===== src/rtl/matrix_loader_pkg.sv =====
// matrix_loader_pkg
// Shared definitions for the packed-matrix path between the HPS register
// interface and the det5 determinant unit: matrix geometry, the loader FSM
// state encoding and a helper that locates an element inside the packed bus.
package matrix_loader_pkg;

  localparam int DIM = 5;
  localparam int EW  = 8;
  localparam int NEL = DIM * DIM;
  localparam int MW  = NEL * EW;
  localparam int CW  = 5;

  typedef enum logic [1:0] {
    IDLE = 2'd0,
    LOAD = 2'd1,
    WAIT = 2'd2,
    DONE = 2'd3
  } load_state_t;

  // Element 0 occupies the top byte of the bus, so element k's MSB sits
  // k elements below the bus MSB.
  function automatic logic [7:0] elem_msb(input logic [CW-1:0] idx);
    return 8'(MW - 1 - int'(idx) * EW);
  endfunction

endpackage


===== src/rtl/matrix_loader_if.sv =====
// matrix_loader_if
// Host-facing handshakes of the matrix loader.
//   in_valid/in_ready/in_data        : element stream, one element per transfer
//   res_valid/res_ready/res_det/ovf  : captured determinant result
// master = host side (drives elements, consumes results)
// slave  = loader side
interface matrix_loader_if;
  import matrix_loader_pkg::*;

  logic          in_valid;
  logic          in_ready;
  logic [EW-1:0] in_data;
  logic          res_valid;
  logic          res_ready;
  logic [EW-1:0] res_det;
  logic          res_ovf;

  modport master (
    output in_valid, in_data, res_ready,
    input  in_ready, res_valid, res_det, res_ovf
  );

  modport slave (
    input  in_valid, in_data, res_ready,
    output in_ready, res_valid, res_det, res_ovf
  );

endinterface


===== src/rtl/matrix_loader.sv =====
// matrix_loader
// Producer side of the packed-matrix interface consumed by det5. Collects
// DIM*DIM signed elements row-major, presents them on mat_out with mat_valid
// for CALC_LAT cycles, then captures det_in/ovf_in into a result register
// offered to the host under a valid/ready handshake.
// Ports:
//   clk        rising-edge clock
//   rst        asynchronous active-low reset
//   clear      synchronous abort back to IDLE (wins over a same-cycle transfer)
//   host       element stream in, result stream out (slave modport)
//   mat_out    packed matrix, element k at [MW-1-k*EW -: EW]
//   mat_valid  mat_out complete and stable
//   det_in     determinant from det5
//   ovf_in     overflow flag from det5
//   busy       FSM is not in IDLE
module matrix_loader
  import matrix_loader_pkg::*;
#(
  parameter int CALC_LAT = 2
) (
  input  logic                 clk,
  input  logic                 rst,
  input  logic                 clear,
  matrix_loader_if.slave       host,
  output logic [MW-1:0]        mat_out,
  output logic                 mat_valid,
  input  logic [EW-1:0]        det_in,
  input  logic                 ovf_in,
  output logic                 busy
);

  localparam int WW = (CALC_LAT > 1) ? $clog2(CALC_LAT) : 1;

  load_state_t   state;
  logic [CW-1:0] count;
  logic [WW-1:0] wait_cnt;
  logic          in_ready_q;
  logic          res_valid_q;
  logic [EW-1:0] res_det_q;
  logic          res_ovf_q;
  logic          xfer;

  assign xfer           = host.in_valid & in_ready_q;
  assign host.in_ready  = in_ready_q;
  assign host.res_valid = res_valid_q;
  assign host.res_det   = res_det_q;
  assign host.res_ovf   = res_ovf_q;

  // Single FSM with registered handshake outputs. mat_out is written only on
  // element transfers and is deliberately left alone by clear and by the
  // return to IDLE, so the last matrix stays visible until overwritten.
  always_ff @(posedge clk or negedge rst) begin
    if (!rst) begin
      state       <= IDLE;
      count       <= '0;
      wait_cnt    <= '0;
      mat_out     <= '0;
      mat_valid   <= 1'b0;
      in_ready_q  <= 1'b1;
      res_valid_q <= 1'b0;
      res_det_q   <= '0;
      res_ovf_q   <= 1'b0;
      busy        <= 1'b0;
    end else if (clear) begin
      state       <= IDLE;
      count       <= '0;
      wait_cnt    <= '0;
      mat_valid   <= 1'b0;
      in_ready_q  <= 1'b1;
      res_valid_q <= 1'b0;
      busy        <= 1'b0;
    end else begin
      case (state)
        IDLE: begin
          if (xfer) begin
            mat_out[MW-1 -: EW] <= host.in_data;
            count               <= CW'(1);
            state               <= LOAD;
            busy                <= 1'b1;
          end
        end
        LOAD: begin
          if (xfer) begin
            mat_out[elem_msb(count) -: EW] <= host.in_data;
            if (count == CW'(NEL - 1)) begin
              state      <= WAIT;
              wait_cnt   <= '0;
              in_ready_q <= 1'b0;
              mat_valid  <= 1'b1;
            end else begin
              count <= count + CW'(1);
            end
          end
        end
        WAIT: begin
          // The result is sampled at the end of the last WAIT cycle, after
          // det5 has seen a stable matrix for CALC_LAT cycles.
          if (wait_cnt == WW'(CALC_LAT - 1)) begin
            res_det_q   <= det_in;
            res_ovf_q   <= ovf_in;
            res_valid_q <= 1'b1;
            mat_valid   <= 1'b0;
            state       <= DONE;
          end else begin
            wait_cnt <= wait_cnt + WW'(1);
          end
        end
        DONE: begin
          if (host.res_ready) begin
            res_valid_q <= 1'b0;
            in_ready_q  <= 1'b1;
            busy        <= 1'b0;
            count       <= '0;
            state       <= IDLE;
          end
        end
        default: begin
          state <= IDLE;
        end
      endcase
    end
  end

endmodule


===== src/flat_wrapper.sv =====
// flat-port wrapper written by rule: the top's interface ports become plain ports
module matrix_loader_flat import matrix_loader_pkg::*;
#(
  parameter int CALC_LAT = 2
)
  (clk, rst, clear, mat_out, mat_valid, det_in, ovf_in, busy, host_in_valid, host_in_data, host_res_ready, host_in_ready, host_res_valid, host_res_det, host_res_ovf);
  matrix_loader_if host_i ();
  input  logic clk;
  input  logic rst;
  input  logic clear;
  output logic [MW-1:0] mat_out;
  output logic mat_valid;
  input  logic [EW-1:0] det_in;
  input  logic ovf_in;
  output logic busy;
  input wire logic [$bits(host_i.in_valid)-1:0] host_in_valid;
  input wire logic [$bits(host_i.in_data)-1:0] host_in_data;
  input wire logic [$bits(host_i.res_ready)-1:0] host_res_ready;
  output wire logic [$bits(host_i.in_ready)-1:0] host_in_ready;
  output wire logic [$bits(host_i.res_valid)-1:0] host_res_valid;
  output wire logic [$bits(host_i.res_det)-1:0] host_res_det;
  output wire logic [$bits(host_i.res_ovf)-1:0] host_res_ovf;
  assign host_i.in_valid = host_in_valid;
  assign host_i.in_data = host_in_data;
  assign host_i.res_ready = host_res_ready;
  assign host_in_ready = host_i.in_ready;
  assign host_res_valid = host_i.res_valid;
  assign host_res_det = host_i.res_det;
  assign host_res_ovf = host_i.res_ovf;
  matrix_loader #(.CALC_LAT(CALC_LAT)) u_core (.clk(clk), .rst(rst), .clear(clear), .host(host_i), .mat_out(mat_out), .mat_valid(mat_valid), .det_in(det_in), .ovf_in(ovf_in), .busy(busy));
endmodule

===== config.mk =====
export PLATFORM = ihp-sg13g2
export DESIGN_NAME = matrix_loader_flat
export DESIGN_NICKNAME = d
export VERILOG_FILES = /design/src/rtl/matrix_loader_pkg.sv /design/src/rtl/matrix_loader_if.sv /design/src/rtl/matrix_loader.sv /design/src/flat_wrapper.sv
export SDC_FILE = /design/constraint.sdc
export NUM_CORES = 1
export LEC_CHECK = 0
export BUFFER_PORTS_ARGS = -buffer_cell sg13g2_buf_2
export CAP_MARGIN = 20
export CORE_MARGIN = 22
export CORE_UTILIZATION = 58
export DETAILED_ROUTE_END_ITERATION = 7
export GPL_ROUTABILITY_DRIVEN = 0
export PLACE_DENSITY = 0.95
export SLEW_MARGIN = 20
export SYNTH_ARGS = -nofsm -noshare
export SYNTH_HDL_FRONTEND = slang
export SYNTH_SLANG_ARGS = --single-unit

===== constraint.sdc =====
create_clock -name clk -period 1.6 [get_ports clk]
set_input_delay 0.24 -clock clk [delete_from_list [all_inputs] [get_ports clk]]
set_output_delay 0.24 -clock clk [all_outputs]
set_load 0.01 [all_outputs]

# Yosys cells after proc, flatten, opt, wreduce, memory -nomap -nowiden
# Index checks and enable logic that the tools add are counted.
# W data, S select, Z words.
[word_totals]
reg_bits = 221
inputBits = 22
out_inout_bits = 213
wordCells = 85
[classes]
addsub = 4
eq_ne = 12
shift = 2
mux = 37
n_bitwise = 2
n_reduce_logical = 17
[op_table]
columns = ["op", "n"]
rows = [
  ["$shift A8 B10 Y207 const A", 1],
  ["$shiftx A8 B10 Y207", 1],
  ["$bwmux W200", 1],
  ["$mux W200", 1],
  ["$mux W5", 5],
  ["$pmux W8 S2", 1],
  ["$mux W1", 15],
  ["$pmux W5 S3", 1],
  ["$reduce_and A3 Y1", 5],
  ["$mux W2", 6],
  ["$ne A3 B2 Y1 const B", 4],
  ["$reduce_and A4 Y1", 3],
  ["$reduce_bool A3 Y1", 4],
  ["$neg A8 Y10", 1],
  ["$pmux W1 S2", 5],
  ["$reduce_and A5 Y1", 2],
  ["$mux W8", 1],
  ["$pmux W2 S4", 1],
  ["$sub A8 B8 Y8 const A", 1],
  ["$ne A3 B3 Y1 const B", 2],
  ["$add A5 B1 Y5 const B", 1],
  ["$eq A5 B5 Y1 const B", 1],
  ["$eq A2 B2 Y1 const B", 2],
  ["$ne A2 B1 Y1 const B", 2],
  ["7 further kinds", 7],
]

# Logic depth before layout (Yosys ltp)
# Gate-level depths: netlist (run 1).
[logic_depth]
ltp_word = 6
ltp_mapped = 8
mapped_depth_nobuf = 4

# Least setup slack after synthesis (run 1)
# No wires, ideal clock.
[synth_path]
kind = "input -> register"
from = "input clear"
to = "register u_core.mat_out[152]"
setup_time_ps = 122
arrival_ps = 1018
required_ps = 1478
path_slack_ps = 459
path_stages = 7
path_buffers = 3
path_cell_list = "buf_4 > nor2_2 > nand4_1 > buf_4 > nor2_1 > buf_2 > mux2_1"
[synth_via]
elab_chain_len = 2
[synth_lines]
columns = ["element", "line", "text"]
rows = [
  ["start, declared", "flat_wrapper.sv:10", "input logic clear;"],
  ["$not A1 Y1 (no line)", "--", ""],
  ["$reduce_and A3 Y1 (no line)", "--", ""],
  ["end signal, assigned by index", "matrix_loader.sv:76", "mat_out[MW-1 -: EW] <= host.in_data;"],
  ["end signal, assigned by index", "matrix_loader.sv:84", "mat_out[elem_msb(count) -: EW] <= host.in_data;"],
  ["end, declared", "matrix_loader.sv:25", "output logic [MW-1:0] mat_out,"],
]
# No other way between the ends.
# A chain may end at the register's enable or synchronous reset.

# Final worst setup path (run 1)
[layout_path]
from = "register u_core.count[0]"
to = "register u_core.mat_out[120]"
[layout_via]
elab_chain_len = 4
word_cells_on_any_way = 5
cone_classes = "add/sub: 2; shift: 2; mux: 1"
[layout_lines]
columns = ["element", "line", "text"]
rows = [
  ["start, declared", "matrix_loader.sv:35", "logic [CW-1:0] count;"],
  ["start signal, assigned", "matrix_loader.sv:91", "count <= count + CW'(1);"],
  ["$sub A8 B8 Y8 *", "matrix_loader_pkg.sv:23", "return 8'(MW - 1 - int'(idx) * EW);"],
  ["$neg A8 Y10 *", "matrix_loader.sv:84", ""],
  ["$shiftx A8 B10 Y207 / $shift A8 B10 Y207 (equally long branches)", "matrix_loader.sv:84", ""],
  ["$bwmux W200 *", "matrix_loader.sv:84", ""],
]
# Mark *: on every way between the ends. The rest lies on a longest branch, timed or not.

==> flow_summary_export.csv, run 1 <==
group,metric,value,unit
placement,place_inst,999,
floorplanning,start_util,59.2,%
clock_network,ctsResizeCount,0,
clock_network,h-tree-depth,2,
worst_setup_path,timing.critical_path.cells,"buf_1, nor2b_1, nor2b_1, nand2_1, buf_1, mux2_1",
synth,synth.yosys.seq_area_share,65.1,%
timing,fin_worst_skew,0.00611,ns
worst_setup_path,crit_path_start_kind,"flip-flop",
clock_network,tritoncts,"done",
clock_network,clk_latency,0.30,ns
floorplanning,core,28100,sq um
drt,route.detailed.drc,0,
pwr,p_int,0.0106,W
timing,fmax,676,MHz
layout,nFillCells,1099,
layout,multi_input_area,5180,sq um
synth,yosys.area.top_type,"dfrbpq_1",
pwr,p_total,0.0125,W
pwr,pwr_density_cell,613,nW/um^2
worst_setup_path,path_max_fanout,8,
drt,ant_nets,0,
timing,drv_fanout,0,
timing,hold_viol_final,0,
grt,grt_pass1_vias,6866,
floorplanning,ioPinCount,235,
grt,overflow,0,
placement,dp.final_hpwl,30100,um
synth,syn_area,16600,sq um
hold_path,holdCritPathClass,"primary input to flip-flop",
worst_setup_path,required,1.77,ns
clock_network,root_buffer,"buf_8",
timing,tns,0,ns
pwr,power_frac_clock,34.4,%
drt,vias,6840,
status,status,"finished clean",
clock_network,postCtsSetupBuffers,0,
synth,synth_seq_cells,221,
placement,placed_area,18900,sq um
timing,period_minus_slack,1.48,ns
floorplanning,chipHeight,213,um
synth,synth_ff_type,"dfrbpq_1",
clock_network,numCtsBuffers,33,
drt,drt_wl_total,38600,um
floorplanning,fp.dieW,213,um
worst_setup_path,end_kind,"flip-flop",
floorplanning,tap_cells,0,
drt,drt-vias-per-instance,6.62,
layout,syn2layout_area_growth,22.3,%
pwr,swShare,14.8,%
floorplanning,rows,44,
drt,wl_per_cell,37.4,um
clock_network,clk_pin_slew,0.03,ns
worst_setup_path,path_class,"flip-flop to flip-flop",
drt,drt-initial-drc-count,447,
worst_setup_path,slowest_delay,0.26,ns
timing,relSlewSlack,85.1,%
timing,finalSetupViolCount,0,
worst_setup_path,crit_arrival,1.65,ns
grt,grt_pass1_wl,55700,um
pwr,ir_drop,9720,uV
synth,synthCells,726,
worst_setup_path,reg2reg_depth,6,
grt,grt_max_degree,9,
synth,synth_cell_types,32,
worst_setup_path,rrSetupSlack,0.12,ns
timing,worst_pin_slew,0.373,ns
pwr,switchingPower,0.00185,W
floorplanning,die_area,45500,sq um
synth,netlist.area_leader.share,65.1,%
clock_network,clock_sinks,221,
grt,antenna_found_initial,0,
hold_path,holdPathStages,2,
clock_network,cts_buffer_depth,3,
pwr,seqPwrFrac,61.6,%
timing,rsz0062_at_grt,"false",
synth,synth_fp_nets,748,
pwr,p_comb_share,3.9,%
layout,drive_above_1_share,28.2,%
pwr,leakagePower,658,nW
timing,slew_violations,0,
layout,final_nets,1056,
grt,grtUsageTotal,10.9,%
synth,avgSynthCellArea,22.9,sq um
layout,seqCellArea,10800,sq um
placement,io_buffers,234,
flow_run,drv_cap,0,
synth,synthTopCellsByArea,"dfrbpq_1 65%, mux2_1 15%, o21ai_1 6.1%, nand2_1 3.1%, buf_2 1.9%",
timing,timing.final.crit_share,92.4,%
layout,final_area,20400,sq um
layout,stdcell_count,1033,
synth,ys_warn_count,1,
clock_network,hold_buffers,0,
layout,n_antenna_cell,0,
worst_setup_path,crit_slowest_cell,"dfrbpq_1",
drt,first_pass_iters,4,
==> power groups by stage <==
stage / logic, W / registers (W) / clock network [W]
final: 0.000489 / 0.00770 / 0.00430
after global routing: 0.000527 / 0.00770 / 0.00448
after detailed placement: 0.000484 / 0.00775 / 0
after floorplan: 0.000179 / 0.00777 / 0
after CTS: 0.000488 / 0.00769 / 0.00431
after global placement: 0.000472 / 0.00775 / 0
==> sequential cells by signal (all words and copies together), names as in the netlist <==
signal                 count
u_core.wait_cnt            1
u_core.host.res_ovf        1
u_core.mat_valid           1
u_core.host.res_det        8
u_core.host.in_ready       1
u_core.mat_out           200
u_core.count               5
u_core.host.res_valid      1
u_core.state               2
u_core.busy                1
==> cell usage after synthesis, types with 7 or more instances <==
cell and number:
nand2_1 71, o21ai_1 111, dfrbpq_1 221, buf_4 10
nand2_2 7, nand3_1 7, nand2b_1 10, mux2_1 134
nor2b_1 13, nor2_1 18, buf_1 17, nand4_1 12
buf_2 35, and2_1 9
==> area by class of cell <==
type,count,area share [%]
multi-input combinational,438,25.5
inverter,4,0.116
clock buffer,34,6.93
timing repair buffer,336,14.3
sequential,221,53.2
==> placed cells by master, fill, tap and decap left out, types with 2 or more instances in the layout <==
cell      netlist  final
buf_2          35    241
dfrbpq_1      221    221
mux2_1        134    134
o21ai_1       111    111
buf_1          17     92
nand2_1        71     71
buf_16          0     28
nor2_1         18     18
nor2b_1        13     13
nand4_1        12     12
nand2b_1       10     10
and2_1          9      9
buf_8           1      8
nand3_1         7      7
nand2_2         7      7
nand3b_1        6      6
or4_1           6      6
nor3_1          6      6
a21oi_1         6      6
or2_1           4      4
a22oi_1         4      4
inv_1           3      3
nor3_2          3      3
or3_1           2      2
and3_1          2      2
nor4_1          2      2
==> path summary, 6_finish.rpt <==
check                              startpoint                     end
max                           u_core.count[0]     u_core.mat_out[120]
min                                 det_in[1]  u_core.host.res_det[1]
max reg2reg                   u_core.count[0]     u_core.mat_out[120]
min reg2reg                u_core.mat_out[88]      u_core.mat_out[88]
max in group asynchronous                 rst     u_core.mat_out[169]
min in group asynchronous                 rst      u_core.mat_out[82]
==> metrics by stage <==
stage                     util [%]  setup slack, ns  hold WS, ns
final                         72.5            0.121        0.146
after global routing          72.5           0.0741        0.122
after CTS                     72.5            0.154        0.129
after detailed placement      67.4            0.111        0.275
after global placement        67.4            0.169        0.272
after floorplan                  -            0.459        0.288
==> critical path: cells and delay by family, from the launching register on <==
kind,cells,cell delay (ns)
AND/OR/NAND/NOR,3,0.52
buffers and inverters,2,0.39
flip-flops,1,0.26
multiplexers,1,0.19
==> logic make-up after synthesis <==
kind of cell           after synthesis  synth area share, %
AO/OA/AOI/OAI                      123                 6.80
multiplexers                       134                 14.6
flip-flops                         221                 65.1
XOR/XNOR                             1               0.0872
buffers and inverters               67                 3.80
AND/OR/NAND/NOR                    180                 9.65
==> metal layers <==
metal	part of all wire (%)	wire length, um	GRT usage [%]
Metal2	52	20100	27.8
Metal4	3.6	1410	0.472
Metal3	44	17100	16.8
Metal5	0.026	10	0
Power figures use the tool's default switching activity.
==> run 2: changes to the inputs <==
==> constraint.sdc (replaced) <==
create_clock -name clk -period 1.6 [get_ports clk]
set_input_delay 0.16 -clock clk [delete_from_list [all_inputs] [get_ports clk]]
set_output_delay 0.16 -clock clk [all_outputs]
set_load 0.01 [all_outputs]
==> flow_summary_export.csv, run 2 (synthesis results as in run 1) <==
group,metric,value,unit
timing,fmax,698,MHz
placement,placed_area,19000,sq um
layout,drive_above_1_share,28.1,%
timing,period_minus_slack,1.43,ns
worst_setup_path,crit_slowest_cell,"buf_1",
layout,layout_commonest_cell,"buf_2",
floorplanning,chipHeight,213,um
worst_setup_path,end_kind,"flip-flop",
floorplanning,start_util,59.2,%
worst_setup_path,crit_path_start_kind,"flip-flop",
layout,final_area,20400,sq um
worst_setup_path,rr_startpoint,"u_core.state[1]",
timing,fin_worst_skew,0.00742,ns
timing,tns,0,ns
clock_network,tritoncts,"done",
floorplanning,ioPinCount,235,
grt,busiest_layer,"Metal2",
worst_setup_path,required,1.77,ns
clock_network,clock_sinks,221,
clock_network,ctsResizeCount,0,
layout,top_register,"u_core.mat_out",
layout,final_nets,1060,
placement,dp.final_hpwl,30800,um
floorplanning,fp.dieW,213,um
worst_setup_path,crit_path_start,"u_core.state[1]",
layout,fin_util,72.5,%
worst_setup_path,reg2reg_depth,5,
status,status,"finished clean",
pwr,leakagePower,656,nW
clock_network,clk_pin_slew,0.03,ns
placement,post-place-ws,0.231,ns
grt,grt_pass1_vias,6946,
layout,n_antenna_cell,0,
drt,first_pass_iters,4,
timing,slew_violations,0,
layout,largest_reg_flops,200,
grt,grt_pass1_wl,56400,um
hold_path,holdCritPathClass,"primary input to flip-flop",
worst_setup_path,rrSetupSlack,0.17,ns
floorplanning,rows,44,
timing,hold_viol_final,0,
worst_setup_path,slowest_delay,0.30,ns
clock_network,cts_buffer_depth,3,
hold_path,hold_path_end,"u_core.host.res_det[1]",
drt,drt_wl_total,39300,um
clock_network,postCtsSetupBuffers,0,
worst_setup_path,path_class,"flip-flop to flip-flop",
timing,rsz0062_at_grt,"false",
clock_network,h-tree-depth,2,
drt,drt-vias-per-instance,6.55,
pwr,pwr_density_cell,612,nW/um^2
clock_network,root_buffer,"buf_8",
grt,grt_max_degree,9,
pwr,seqPwrFrac,61.7,%
pwr,switchingPower,0.00184,W
timing,worst_pin_slew,0.379,ns
timing,finalSetupViolCount,0,
timing,relSlewSlack,84.9,%
pwr,p_int,0.0106,W
clock_network,clk_latency,0.30,ns
pwr,power_frac_clock,34.4,%
worst_setup_path,timing.critical_path.cells,"nor2_2, nand2_1, nor4_1, buf_1, mux2_1",
floorplanning,die_area,45500,sq um
worst_setup_path,crit_family,"simple AND/OR/NAND/NOR gates",
floorplanning,tap_cells,0,
worst_setup_path,path_max_fanout,8,
pwr,p_comb_share,3.9,%
grt,antenna_found_initial,0,
drt,wl_per_cell,37.9,um
grt,metal4_usage,0.285,%
placement,io_buffers,234,
drt,drt-initial-drc-count,422,
pwr,swShare,14.8,%
layout,final_cell_mix,"243 x buf_2, 221 x dfrbpq_1, 134 x mux2_1, 111 x o21ai_1, 96 x buf_1",
drt,ant_nets,0,
flow_run,drv_cap,0,
worst_setup_path,crit_arrival,1.60,ns
timing,timing.final.crit_share,89.5,%
drt,vias,6796,
clock_network,hold_buffers,0,
grt,grtUsagemetal3,17.3,%
hold_path,holdPathStages,2,
worst_setup_path,worst-path-buf-inv,1,
grt,overflow,0,
pwr,ir_drop,6730,uV
drt,route.detailed.drc,0,
layout,syn2layout_area_growth,22.4,%
hold_path,worstHoldStart,"det_in[1]",
timing,worst_slack,0.168,ns
floorplanning,core,28100,sq um
grt,grtUsageTotal,11.2,%
clock_network,numCtsBuffers,33,
timing,drv_fanout,0,
grt,use_metal2,28.3,%
worst_setup_path,rr_endpoint,"u_core.mat_out[4]",
[run 2: cell count changes in the layout (fill, tap and decap cells not counted)]
cell,previous run,this run
buf_4,1,0
buf_8,8,7
buf_1,92,96
buf_2,241,243
[run 2: power by group through the flow]
stage | combinational, W | clock [W] | sequential [W]
global route | 0.000519 | 0.00448 | 0.00770
global placement | 0.000469 | 0 | 0.00775
finish | 0.000481 | 0.00429 | 0.00770
CTS | 0.000484 | 0.00430 | 0.00770
floorplan | 0.000179 | 0 | 0.00777
detailed placement | 0.000482 | 0 | 0.00775
[run 2: area by class of cell]
cell class | instances | area (sq um)
clock buffer | 34 | 1410
inverter | 4 | 23.6
timing repair buffer | 340 | 2920
fill | 1105 | 7730
multi-input combinational | 438 | 5180
sequential | 221 | 10800
[run 2: worst max path at each step]
stage / to / cells after the start
finish: u_core.mat_out[4] / 5
global route: u_core.mat_out[89] / 5
CTS: u_core.mat_out[7] / 5
detailed placement: u_core.mat_out[188] / 7
global placement: u_core.mat_out[124] / 6
floorplan: u_core.mat_out[0] / 6
[run 2: worst register-to-register path, stage by stage, from the launching register on]
cell	delay, ns
dfrbpq_1	0.23
nor2_2	0.12
nand2_1	0.16
nor4_1	0.27
buf_1	0.30
mux2_1	0.23
[run 2: stage by stage]
stage          cells  hold slack (ns)  power [W]
5_1_grt         1037           0.0368     0.0127
3_5_place_dp    1003            0.275    0.00824
4_1_cts         1037           0.0482     0.0125
6_report        1037           0.0637     0.0125
3_3_place_gp    1003            0.271    0.00822
2_1_floorplan    726            0.257    0.00795
[run 2: routing by layer]
layer	vias up	routed length [um]
Metal1	3319	-
Metal2	3219	20500
Metal3	254	17200
Metal4	4	1580
Metal5	-	19
==> run 3: changes to the inputs <==
Settings changed: BUFFER_PORTS_ARGS -buffer_cell sg13g2_buf_2 to -buffer_cell sg13g2_buf_1, REMOVE_ABC_BUFFERS from default to 1.
==> flow_summary_export.csv, run 3 (synthesis results as in run 1) <==
group,metric,value,unit
timing,rsz0062_at_grt,"false",
layout,top_register,"u_core.mat_out",
drt,dr.max_layer_used,"Metal5",
layout,final_cell_mix,"339 x buf_1, 221 x dfrbpq_1, 134 x mux2_1, 111 x o21ai_1, 71 x nand2_1",
layout,n_antenna_cell,0,
grt,grt_pass1_vias,6924,
grt,grtUsageTotal,10.9,%
layout,final_nets,1070,
worst_setup_path,crit_family,"simple AND/OR/NAND/NOR gates",
grt,grt_max_degree,9,
clock_network,clk_pin_slew,0.03,ns
drt,drt-initial-drc-count,432,
drt,route.detailed.drc,0,
worst_setup_path,rr_startpoint,"u_core.count[0]",
drt,vias,6851,
timing,worst_slack,0.155,ns
clock_network,cts_buffer_depth,3,
worst_setup_path,path_class,"flip-flop to flip-flop",
clock_network,hold_buffers,0,
drt,drt-vias-per-instance,6.54,
floorplanning,tap_cells,0,
layout,multi_input_area,5180,sq um
drt,first_pass_iters,4,
layout,drive_above_1_share,5.54,%
worst_setup_path,crit_path_start_kind,"flip-flop",
clock_network,h-tree-depth,2,
flow_run,drv_cap,0,
placement,dp.final_hpwl,30400,um
placement,io_buffers,234,
layout,largest_reg_flops,200,
hold_path,worstHoldStart,"ovf_in",
worst_setup_path,crit_slowest_cell,"dfrbpq_1",
timing,timing.final.crit_share,90.3,%
timing,worst_pin_slew,0.427,ns
grt,overflow,0,
worst_setup_path,required,1.77,ns
timing,fin_worst_skew,0.0127,ns
clock_network,clock_sinks,221,
drt,drt_wl_total,38400,um
timing,period_minus_slack,1.45,ns
layout,layout_commonest_cell,"buf_1",
timing,fmax,692,MHz
drt,wl_per_cell,36.6,um
placement,post-place-ws,0.195,ns
drt,route.metal3.wl,17400,um
worst_setup_path,timing.critical_path.cells,"buf_1, nor2b_1, nor2b_1, nand2_1, buf_1, mux2_1",
clock_network,tritoncts,"done",
floorplanning,ioPinCount,235,
floorplanning,rows,44,
worst_setup_path,slowest_delay,0.27,ns
hold_path,holdCritPathClass,"primary input to flip-flop",
worst_setup_path,end_kind,"flip-flop",
timing,relSlewSlack,83.0,%
worst_setup_path,crit_path_start,"u_core.count[0]",
drt,ant_nets,0,
floorplanning,fp.dieW,213,um
floorplanning,start_util,59.2,%
drt,wl_metal4,1650,um
timing,hold_viol_final,0,
grt,grt_pass1_wl,55500,um
timing,tns,0,ns
pwr,leakagePower,664,nW
placement,place_inst,1013,
clock_network,numCtsBuffers,33,
clock_network,clk_latency,0.30,ns
timing,hold_ws,0.0564,ns
timing,slew_violations,0,
layout,seqCellArea,10800,sq um
floorplanning,core,28100,sq um
layout,syn2layout_area_growth,20.4,%
grt,antenna_found_initial,0,
worst_setup_path,path_max_fanout,8,
layout,nFillCells,1102,
drt,wl_metal2,19300,um
worst_setup_path,worst-path-buf-inv,2,
timing,finalSetupViolCount,0,
clock_network,root_buffer,"buf_8",
layout,stdcell_count,1047,
clock_network,postCtsSetupBuffers,0,
worst_setup_path,crit_arrival,1.61,ns
floorplanning,die_area,45500,sq um
floorplanning,chipHeight,213,um
status,status,"finished clean",
clock_network,ctsResizeCount,0,
pwr,pwr_density_cell,621,nW/um^2
pwr,ir_drop,8150,uV
timing,drv_fanout,0,
run 3: changes by cell type in the layout (fill, tap and decap cells not counted):
cell,before,now
buf_1,96,339
buf_2,243,9
buf_8,7,8
run 3: worst reg2reg max path, stage by stage, from the launching register on:
cell	delay [ns]
dfrbpq_1	0.27
buf_1	0.17
nor2b_1	0.18
nor2b_1	0.19
nand2_1	0.10
buf_1	0.21
mux2_1	0.19
run 3: area by class of cell:
type / instances / area share (%)
clock buffer: 34 / 7.05
multi-input combinational: 438 / 25.9
inverter: 4 / 0.118
timing repair buffer: 350 / 12.9
sequential: 221 / 54.0
run 3: metrics by stage:
| stage | area (sq um) | util, % | power (W) |
|---|---|---|---|
| 2_1_floorplan | 16000 | - | 0.00791 |
| 3_3_place_gp | 18600 | 66.2 | 0.00820 |
| 3_5_place_dp | 18600 | 66.3 | 0.00822 |
| 4_1_cts | 20000 | 71.3 | 0.0125 |
| 5_1_grt | 20000 | 71.3 | 0.0127 |
| 6_report | 20000 | 71.3 | 0.0125 |
run 3: final timing paths:
path	end	slack, ns	cells after the start
worst max-delay path	u_core.mat_out[122]	0.15	6
worst min-delay path	u_core.host.res_ovf	0.06	2
worst max register to register	u_core.mat_out[122]	0.15	6
worst min register to register	u_core.mat_out[26]	0.28	2
max in group asynchronous	u_core.mat_out[152]	0.70	5
min in group asynchronous	u_core.mat_out[168]	0.22	1
run 3: where the power goes:
part           internal (W)  switching [W]
Clock               0.00280        0.00149
Sequential          0.00764      0.0000534
Combinational      0.000163       0.000306
Total                0.0106        0.00185
run 3: routing by layer:
| layer | global-route usage [%] | vias up |
|---|---|---|
| Metal5 | 0 | - |
| Metal1 | - | 3345 |
| Metal3 | 17.2 | 232 |
| Metal2 | 27.6 | 3270 |
| Metal4 | 0.216 | 4 |
